==> src/rtl/count_modn.sv <==
// Modulo-N watch digit: tick-enabled count, carry pulse, divided clock, load and set-mode adjust.
// One-cycle registered latency on all outputs; no backpressure, every tick/load/adjust is taken on its edge.
module count_modn #(
  parameter int MODULO = 6,
  parameter int WIDTH  = 4,
  parameter int IVAL   = 0
) (
  input  logic             clk_i,
  input  logic             rst_i,
  input  logic             en_i,
  input  logic             load_i,
  input  logic [WIDTH-1:0] ival_i,
  input  logic             adj_i,
  output logic [WIDTH-1:0] count_o,
  output logic             carry_o,
  output logic             clkdiv_o
);

  localparam int              HALF    = MODULO / 2;
  localparam logic [WIDTH-1:0] MAX_V   = WIDTH'(MODULO - 1);
  localparam logic [WIDTH-1:0] HALF_M1 = WIDTH'(HALF - 1);
  localparam logic [WIDTH-1:0] RST_V   = WIDTH'(IVAL);
  // One extra bit so MODULO == 2**WIDTH still compares correctly.
  localparam logic [WIDTH:0]   MOD_V   = (WIDTH+1)'(MODULO);

  if (MODULO < 2 || MODULO > (2 ** WIDTH) || IVAL < 0 || IVAL >= MODULO) begin : g_param_err
    $error("count_modn: MODULO must be 2..2**WIDTH and IVAL must be below MODULO");
  end

  logic [WIDTH-1:0] count_q, count_d;
  logic             carry_q, carry_d;
  logic             clkdiv_q, clkdiv_d;
  logic             at_max;
  logic [WIDTH-1:0] count_inc;

  always_comb begin
    at_max    = (count_q == MAX_V);
    count_inc = at_max ? '0 : count_q + WIDTH'(1);
    count_d   = count_q;
    carry_d   = 1'b0;
    clkdiv_d  = clkdiv_q;
    if (load_i) begin
      count_d = ({1'b0, ival_i} < MOD_V) ? ival_i : '0;
    end else if (adj_i) begin
      count_d = count_inc;
    end else if (en_i) begin
      count_d = count_inc;
      carry_d = at_max;
      // Toggling at HALF-1 and MODULO-1 gives a HALF:(MODULO-HALF) duty cycle.
      if (at_max || (count_q == HALF_M1)) begin
        clkdiv_d = ~clkdiv_q;
      end
    end
  end

  always_ff @(posedge clk_i or posedge rst_i) begin
    if (rst_i) begin
      count_q  <= RST_V;
      carry_q  <= 1'b0;
      clkdiv_q <= 1'b1;
    end else begin
      count_q  <= count_d;
      carry_q  <= carry_d;
      clkdiv_q <= clkdiv_d;
    end
  end

  assign count_o  = count_q;
  assign carry_o  = carry_q;
  assign clkdiv_o = clkdiv_q;

  a_count_range: assert property (@(posedge clk_i) disable iff (rst_i) count_q <= MAX_V);

endmodule

==> config.mk <==
export PLATFORM = ihp-sg13g2
export DESIGN_NAME = count_modn
export DESIGN_NICKNAME = d
export VERILOG_FILES = /design/src/rtl/count_modn.sv
export SDC_FILE = /design/constraint.sdc
export NUM_CORES = 1
export LEC_CHECK = 0
export BUFFER_PORTS_ARGS = -buffer_cell sg13g2_buf_2
export CORE_AREA = 35 35 98 101
export DETAILED_ROUTE_END_ITERATION = 7
export DIE_AREA = 0 0 133 136
export PLACE_DENSITY_LB_ADDON = 0.15
export SLEW_MARGIN = 40
export SYNTH_ARGS = -nofsm -noshare
export SYNTH_HDL_FRONTEND = slang
export SYNTH_SLANG_ARGS = --single-unit
==> constraint.sdc <==
create_clock -name clk_i -period 0.8 [get_ports clk_i]
set_input_delay 0 -clock clk_i [delete_from_list [all_inputs] [get_ports clk_i]]
set_output_delay 0 -clock clk_i [all_outputs]
set_load 0.005 [all_outputs]
==> metrics.cfg, run 1 <==
[synth]
synth_compound_area_share_pct = 17.5
synth_comb_area_leader = simple AND/OR/NAND/NOR gates
ys_seq_area_share_pct = 47.9
synthMuxAreaShare_pct = 0
ys_warn_count = 1
synth-seq-cells = 6
syn_avg_cell_area_um2 = 15.7
synth_cell_types = 16
synth-simple-area-share_pct = 24.6
syn-num-nets = 48
syn_inst = 39
synth-xor-area-share_pct = 4.73
syn-cell-area_um2 = 613

[routing]
routedWlPerCell_um = 27.6
drtIter0Drc = 2
drcViolationCount = 0
routed_wl_um = 1600
ant_nets = 0
viasPerCell = 5.69
num_vias = 330
first_pass_iters = 3

[clock_tree]
cts_root_buffer = buf_2
htreeDepth = 1
cts_sinks = 6
insertion_delay_ns = 0.14
cts_made_buffers = 3
hold_buffers = 0
clk_pin_slew_ns = 0.04
cts_buffer_depth = 2
cts_tree = built

[grt]
grt-ovfl-total = 0
grt_pass1_wl_um = 2350
antenna_found_initial = 0
grtUsageTotal_pct = 1.31
grt_max_degree = 8
grt_pass1_vias = 366

[floorplanning]
initial_utilization_pct = 16.1
fp.dieH_um = 136
ios = 15
core_area_um2 = 3800
nWellTaps = 0
fp-row-count = 16
dieArea_um2 = 18100
die_w_um = 133

[sta]
hold_viol_final = 0
setup_viol_count_final = 0
rsz0062_at_grt = no
fin_crit_ns = 0.729
whs_ns = 0.0148
max_freq_ghz = 1.37
clock_skew_ns = 0.00274
drv_slew = 0
worst_slew_pin_slew_ns = 0.219
fin_crit_sh_pct = 91.2
tns_ns = 0
layout_setup_ws_ns = 0.0707
max-slew-margin-rel_pct = 91.3
drv_fanout = 0

[cells_and_area]
drive_gt1_share_pct = 37.9
final_core_util_pct = 20.8
finalInstanceArea_um2 = 793
area_delta_synth_final_pct = 29.3
finalNetCount = 69
instances_no_fill = 58
insertedDiodeCount = 0

[pwr]
p_total_mw = 0.798
power.density_nw_per_um2 = 1010
leakagePower_nw = 189
max-vdd-ir-drop_uv = 3360

[place]
port-buffer-count = 14
dp_cells = 55
postPlaceCellArea_um2 = 755
place.gp.congestion = 0.480
place_ws_ns = 0.0623

[hold_path]
hold_depth = 2
hold_end = count_o[3]
hold_path.class = input port to flop
hp-start = load_i

[setup_path]
regToRegSetupSlack_ns = 0.07
cp.required_ns = 0.82
cp-start-kind = flop
worstPathMaxFanout = 5
r2r-end = count_o[1]
cp.arrival_ns = 0.75
r2r_cells = 4
path_class = flop to flop
cp-end-kind = flop
reg2reg_from = count_o[0]

[job]
drv_cap = 0

[outcome]
status = completed

## worst max-delay path by stage
stage / from / endpoint / slack (ns) / cells past startpoint
after floorplan: count_o[0] / clkdiv_o / 0.11 / 4
after global placement: count_o[1] / clkdiv_o / 0.04 / 4
after detailed placement: count_o[0] / clkdiv_o / 0.06 / 4
after CTS: count_o[0] / clkdiv_o / 0.04 / 4
after global routing: count_o[1] / count_o[2] / 0.005 / 4
final: count_o[0] / count_o[1] / 0.07 / 4
## flip-flops by register name, indices dropped and copies added (netlist names)
name,cells
carry_o,1
clkdiv_o,1
count_o,4
## power breakdown
group,internal (mW),switching [mW]
logic,0.0851,0.0855
clock network,0.0735,0.0642
registers,0.470,0.0192
## cell usage in the layout, fill, tap and decap left out
cell / instances
nor2_1: 3
nor4_2: 1
xnor2_1: 2
dfrbpq_1: 5
nor2b_2: 1
nand3b_1: 1
nor2b_1: 1
nand2b_1: 3
a21o_1: 1
dfrbpq_2: 1
nor3_2: 1
a21oi_2: 1
nand3_1: 2
inv_1: 6
a21oi_1: 4
o21ai_1: 1
a221oi_1: 2
buf_1: 2
a22oi_1: 1
buf_2: 17
nand2_1: 2
## final cells by class
type	instances	area, um^2
Clock buffer	3	27.2
Fill cell	286	3010
Inverter	6	32.7
Multi-Input combinational cell	27	296
Sequential cell	6	296
Timing Repair Buffer	16	142
## cell families (layout without fill, tap and decap cells)
group,Yosys count,in the layout
xor+xnor,2,2
buf+inv,6,25
flops,6,6
compound gates,10,10
simple gates,15,15
## critical path, cell delays in order, from the launching register on
cell and delay (ns):
dfrbpq_2 0.21, nor2b_1 0.12, a21o_1 0.12, a221oi_1 0.06, a21oi_1 0.08
## timing repair
| item | CTS | global route |
|---|---|---|
| setup buffers | 0 | 0 |
| endpoints found under the setup margin | 0 | 4 |
| gates resized for setup | 0 | 3 |
## cells in the mapped netlist, drive strengths merged
master | count | area share, %
xnor2 | 2 | 4.7
a21oi | 5 | 7.4
o21ai | 1 | 1.5
nor3 | 1 | 2.7
inv | 6 | 5.3
dfrbpq | 6 | 48
a22oi | 1 | 1.8
nand3 | 2 | 3.0
a221oi | 2 | 4.7
nand3b | 1 | 2.1
nor2 | 3 | 3.6
a21o | 1 | 2.1
nor2b | 2 | 3.0
nand2b | 3 | 4.4
nor4 | 1 | 3.6
nand2 | 2 | 2.4
## per-layer routing
metal	global-route usage, %	vias to the layer above	part of all wire (%)	routed length [um]
Metal1	-	177	-	-
Metal2	2.69	149	45	715
Metal3	2.56	4	55	872
Metal4	0	0	0.69	11
Metal5	0	-	0	0
(Power assumes the default switching activity.)
==> run 2, diff against run 1 <==
--- a/config.mk
+++ b/config.mk
@@ -6,9 +6,9 @@
 export NUM_CORES = 1
 export LEC_CHECK = 0
 export BUFFER_PORTS_ARGS = -buffer_cell sg13g2_buf_2
-export CORE_AREA = 35 35 98 101
+export CORE_AREA = 20 20 83 86
 export DETAILED_ROUTE_END_ITERATION = 7
-export DIE_AREA = 0 0 133 136
+export DIE_AREA = 0 0 103 106
 export PLACE_DENSITY_LB_ADDON = 0.15
 export SLEW_MARGIN = 40
 export SYNTH_ARGS = -nofsm -noshare
==> run 2 against run 1 <==
  * Cell count is the same
  * Setup slack lost 0.0075 ns
  * Cell area grew 0.46%
  * Critical endpoint is now count_o[3]
  * Sequential power is essentially flat
  * Sequential share of layout area grew 0.058 points
  * First-iteration DRC count grew to 3.0 times the previous value
  * Hold slack lost 0.0019 ns
  * Critical path type unchanged
==> metrics.cfg, run 2 (synthesized netlist as in run 1, its figures left out) <==
[outcome]
status = completed

[floorplanning]
core_area_um2 = 3770  ; -0.76%
fp-row-count = 16  ; unchanged
dieArea_um2 = 10900  ; -40%
fp.dieH_um = 106  ; -22%
initial_utilization_pct = 16.2  ; +0.12 points
nWellTaps = 0  ; unchanged
ios = 15  ; unchanged
die_w_um = 103  ; -23%

[sta]
clock_skew_ns = 0.00619  ; +0.00345 ns
hold_viol_final = 0  ; unchanged
rsz0062_at_grt = no
setup_viol_count_final = 0  ; unchanged
tns_ns = 0  ; unchanged
fin_crit_ns = 0.737  ; +0.00745 ns
fin_crit_sh_pct = 92.1  ; +0.93 points
max-slew-margin-rel_pct = 90.7  ; -0.59 points
worst_slew_pin_slew_ns = 0.233  ; +0.0147 ns
drv_fanout = 0  ; unchanged
layout_setup_ws_ns = 0.0633  ; -0.00745 ns
max_freq_ghz = 1.36  ; -1.0%
drv_slew = 0  ; unchanged

[cells_and_area]
final_core_util_pct = 21.1  ; +0.26 points
final_common_cell = buf_2
drive_gt1_share_pct = 41.4  ; +3.4 points
multi_input_area_um2 = 298  ; +0.61%
finalNetCount = 69  ; unchanged
fillers = 288  ; +0.70%
layout_common_cells = 17 x buf_2, 6 x inv_1, 5 x a21oi_1
area.sequential_um2 = 298  ; +0.61%
insertedDiodeCount = 0  ; unchanged
largest_reg_flops = 4  ; unchanged
area_delta_synth_final_pct = 29.9

[pwr]
power.density_nw_per_um2 = 1010  ; +0.89%
leakagePower_nw = 185  ; -1.8%
max-vdd-ir-drop_uv = 3360  ; about the same

[job]
drv_cap = 0  ; unchanged

[routing]
first_pass_iters = 4  ; +1
drcViolationCount = 0  ; unchanged
ant_nets = 0  ; unchanged
routedWlPerCell_um = 24.4  ; -12%
num_vias = 325  ; -1.5%
viasPerCell = 5.60  ; -1.5%
drtIter0Drc = 6  ; +4
routed_wl_um = 1410  ; -12%

[grt]
grtUsageTotal_pct = 2.03  ; +0.72 points
antenna_found_initial = 0  ; unchanged
grt-ovfl-total = 0  ; unchanged
grt_pass1_wl_um = 2240  ; -4.6%
grt_pass1_vias = 366  ; unchanged
grt_max_degree = 8  ; unchanged

[clock_tree]
postCtsSetupBuffers = 0  ; unchanged
insertion_delay_ns = 0.15  ; about the same
cts_made_buffers = 3  ; unchanged
cts_sinks = 6  ; unchanged
cts_root_buffer = buf_2
hold_buffers = 0  ; unchanged
clk_pin_slew_ns = 0.05  ; about the same
htreeDepth = 1  ; unchanged
cts_buffer_depth = 2  ; unchanged
cts_tree = built

[place]
hpwlAfterDp_um = 1120
place.gp.congestion = 0.503  ; +4.6%
port-buffer-count = 14  ; unchanged
place_ws_ns = 0.0396  ; -0.0227 ns

[setup_path]
cp.required_ns = 0.83  ; about the same
path_class = flop to flop
worstPathMaxFanout = 5  ; unchanged
cp-end-kind = flop
cp.arrival_ns = 0.77  ; +0.02 ns
cp-start-kind = flop

[hold_path]
hold_path.class = input port to flop

[run 2: final timing paths]
check | endpoint | from | slack (ns) | cells after the start
max | count_o[3] | count_o[0] | 0.06 | 4
min | count_o[3] | load_i | 0.01 | 2
max reg2reg | count_o[3] | count_o[0] | 0.06 | 4
min reg2reg | clkdiv_o | clkdiv_o | 0.31 | 2
max in group asynchronous | count_o[3] | rst_i | 0.58 | 2
min in group asynchronous | count_o[1] | rst_i | 0.19 | 2
[run 2: report_power, final]
group / total, mW / internal, mW / switching, mW
sequential: 0.490 / 0.471 / 0.0188
clock: 0.148 / 0.0738 / 0.0737
combinational: 0.170 / 0.0876 / 0.0828
[run 2: per-layer routing]
| layer | vias to the layer above | GRT usage [%] | routed length (um) |
|---|---|---|---|
| Metal2 | 140 | 4.55 | 632 |
| Metal4 | 0 | 0 | 33 |
| Metal1 | 176 | - | - |
| Metal5 | - | 0 | 0 |
| Metal3 | 9 | 3.69 | 747 |
[run 2: timing repair]
action / CTS / global route
setup endpoints to repair: 0 / 3
hold endpoints to repair: 0 / 0
resized for setup: 0 / 5
[run 2: stage by stage]
stage,cells,power [mW],instance area (um^2),hold slack [ns]
after detailed placement,55,0.658,755,0.164
after global placement,55,0.662,755,0.163
after floorplan,39,0.578,613,0.0559
after CTS,58,0.805,782,0.00872
after global routing,58,0.855,797,0.00792
final,58,0.808,797,0.0129
[run 2: cell type report]
type / instances / area share (%)
flip-flops and latches: 6 / 37.4
clock buffers: 3 / 3.42
repair buffers: 16 / 17.8
inverters: 6 / 4.10
multi-input cells: 27 / 37.4
[run 2: critical path, stage by stage, from the launching register on]
cell and delay (ns):
dfrbpq_2 0.22, inv_1 0.09, nor4_2 0.16, xnor2_1 0.12, nor2_1 0.04
==> run 3, diff against run 2 <==
--- a/config.mk
+++ b/config.mk
@@ -9,7 +9,6 @@
 export CORE_AREA = 20 20 83 86
 export DETAILED_ROUTE_END_ITERATION = 7
 export DIE_AREA = 0 0 103 106
-export PLACE_DENSITY_LB_ADDON = 0.15
 export SLEW_MARGIN = 40
 export SYNTH_ARGS = -nofsm -noshare
 export SYNTH_HDL_FRONTEND = slang
==> run 3 against run 2 <==
  * Clock-buffer cell count unchanged
  * Critical endpoint is now count_o[1]
  * Sequential cell count unchanged
  * Via count decreased by 7.7%
  * Largest power group unchanged
  * Setup slack improved by 0.012 ns
  * Critical path type unchanged
  * Largest cell class unchanged
==> metrics.cfg, run 3 (synthesized netlist as in run 1, its figures left out) <==
[sta]
drv_slew = 0  ; unchanged
drv_fanout = 0  ; unchanged
tns_ns = 0  ; unchanged
fin_crit_sh_pct = 90.6  ; -1.5 points
fin_crit_ns = 0.725  ; -0.0119 ns
max_freq_ghz = 1.38  ; +1.6%
clock_skew_ns = 0.00136  ; -0.00483 ns
hold_viol_final = 0  ; unchanged
max-slew-margin-rel_pct = 91.1  ; +0.37 points
worst_slew_pin_slew_ns = 0.224  ; -0.00932 ns
setup_viol_count_final = 0  ; unchanged
whs_ns = 0.0112  ; -0.00163 ns
rsz0062_at_grt = no

[grt]
grt_max_degree = 8  ; unchanged
grt_pass1_vias = 342  ; -6.6%
grt-ovfl-total = 0  ; unchanged
grt_pass1_wl_um = 2010  ; -10%
antenna_found_initial = 0  ; unchanged
grtUsageTotal_pct = 1.79  ; -0.24 points

[outcome]
status = completed

[cells_and_area]
instances_no_fill = 57  ; -1.7%
finalNetCount = 68  ; -1.4%
area_delta_synth_final_pct = 29.0
insertedDiodeCount = 0  ; unchanged
drive_gt1_share_pct = 45.6  ; +4.2 points
finalInstanceArea_um2 = 791  ; -0.68%
final_common_cell = buf_2
layout_common_cells = 18 x buf_2, 5 x a21oi_1, 4 x inv_1, 4 x dfrbpq_1
largest_reg_flops = 4  ; unchanged

[clock_tree]
cts_sinks = 6  ; unchanged
cts_tree = built
clk_pin_slew_ns = 0.04  ; about the same
postCtsSetupBuffers = 0  ; unchanged
insertion_delay_ns = 0.14  ; about the same
cts_made_buffers = 3  ; unchanged
cts_buffer_depth = 2  ; unchanged
cts_resized = 0  ; unchanged
cts_root_buffer = buf_2
htreeDepth = 1  ; unchanged
hold_buffers = 0  ; unchanged

[routing]
drcViolationCount = 0  ; unchanged
first_pass_iters = 3  ; -1
num_vias = 300  ; -7.7%
drtIter0Drc = 14  ; +8
routed_wl_um = 1320  ; -6.9%
ant_nets = 0  ; unchanged
viasPerCell = 5.26  ; -6.1%
routedWlPerCell_um = 23.1  ; -5.2%

[setup_path]
cp.required_ns = 0.82  ; about the same
cp-start-kind = flop
path_class = flop to flop
cp-end-kind = flop
cp.arrival_ns = 0.74  ; -0.03 ns
worstPathMaxFanout = 5  ; unchanged

[floorplanning]
fp-row-count = 16  ; unchanged
ios = 15  ; unchanged
core_area_um2 = 3770  ; unchanged
die_w_um = 103  ; unchanged
initial_utilization_pct = 16.2  ; unchanged
fp.dieH_um = 106  ; unchanged
nWellTaps = 0  ; unchanged
dieArea_um2 = 10900  ; unchanged

[pwr]
power.density_nw_per_um2 = 1000  ; -1.1%
p_int_mw = 0.632  ; -0.16%
switching_share_pct = 20.4  ; -1.3 points
p_comb_share_pct = 20.7  ; -0.4 points
p_total_mw = 0.794  ; -1.8%
leakagePower_nw = 187  ; +1.1%
clkPwrFrac_pct = 16.8  ; -1.5 points
max-vdd-ir-drop_uv = 2370  ; -30%
seq_power_share_pct = 62.5  ; +1.9 points
switching_power_mw = 0.162  ; -7.7%

[hold_path]
hold_path.class = input port to flop

[place]
postPlaceCellArea_um2 = 748  ; -0.96%
place.gp.congestion = 0.503  ; about the same
dp_cells = 54  ; -1.8%
hpwlAfterDp_um = 1140  ; +1.1%
port-buffer-count = 14  ; unchanged

[job]
drv_cap = 0  ; unchanged

## run 3: cell count changes in the layout (fill, tap and decap cells not counted)
cell / previous run / this run
inv_1: 6 / 4
buf_1: 2 / 0
nand2_2: 1 / 0
inv_2: 0 / 2
nand2_1: 1 / 2
buf_2: 17 / 18
## run 3: worst paths after layout
| kind | cells past startpoint | endpoint | startpoint | slack, ns |
|---|---|---|---|---|
| hold reg to reg | 2 | clkdiv_o | clkdiv_o | 0.31 |
| min in group asynchronous | 2 | count_o[3] | rst_i | 0.18 |
| max in group asynchronous | 2 | count_o[2] | rst_i | 0.59 |
| hold / removal | 2 | count_o[3] | load_i | 0.01 |
| setup reg to reg | 4 | count_o[1] | count_o[2] | 0.08 |
| setup / recovery | 4 | count_o[1] | count_o[2] | 0.08 |
## run 3: layer usage
layer	track usage [%]	up-vias	wire length, um	share of wire [%]
Metal1	-	174	-	-
Metal2	4.69	126	698	53
Metal3	2.76	0	618	47
Metal4	0	0	0	0
Metal5	0	-	0	0
## run 3: final cells by class
cell class,instances,area [um^2]
fill,282,2980
sequential,6,298
multi-input combinational,27,294
timing repair buffer,15,136
inverter,6,36.3
clock buffer,3,27.2
## run 3: critical path: stages, from the launching register on
cell and delay [ns]:
dfrbpq_1 0.22, nand2b_1 0.08, a21o_1 0.12, a221oi_1 0.12, a21oi_1 0.05
## run 3: stage by stage
step | util [%] | setup WS (ns)
final | 21.0 | 0.0751
after global routing | 21.0 | 0.00362
after CTS | 20.5 | 0.0379
after detailed placement | 19.8 | 0.0481
after global placement | 19.8 | 0.0606
after floorplan | - | 0.105
## run 3: power by group through the flow
stage / logic (mW) / registers (mW) / clock network [mW]
after floorplan: 0.0882 / 0.490 / 0
after global placement: 0.160 / 0.491 / 0
after detailed placement: 0.161 / 0.493 / 0
after CTS: 0.162 / 0.489 / 0.138
after global routing: 0.187 / 0.500 / 0.152
final: 0.164 / 0.496 / 0.134
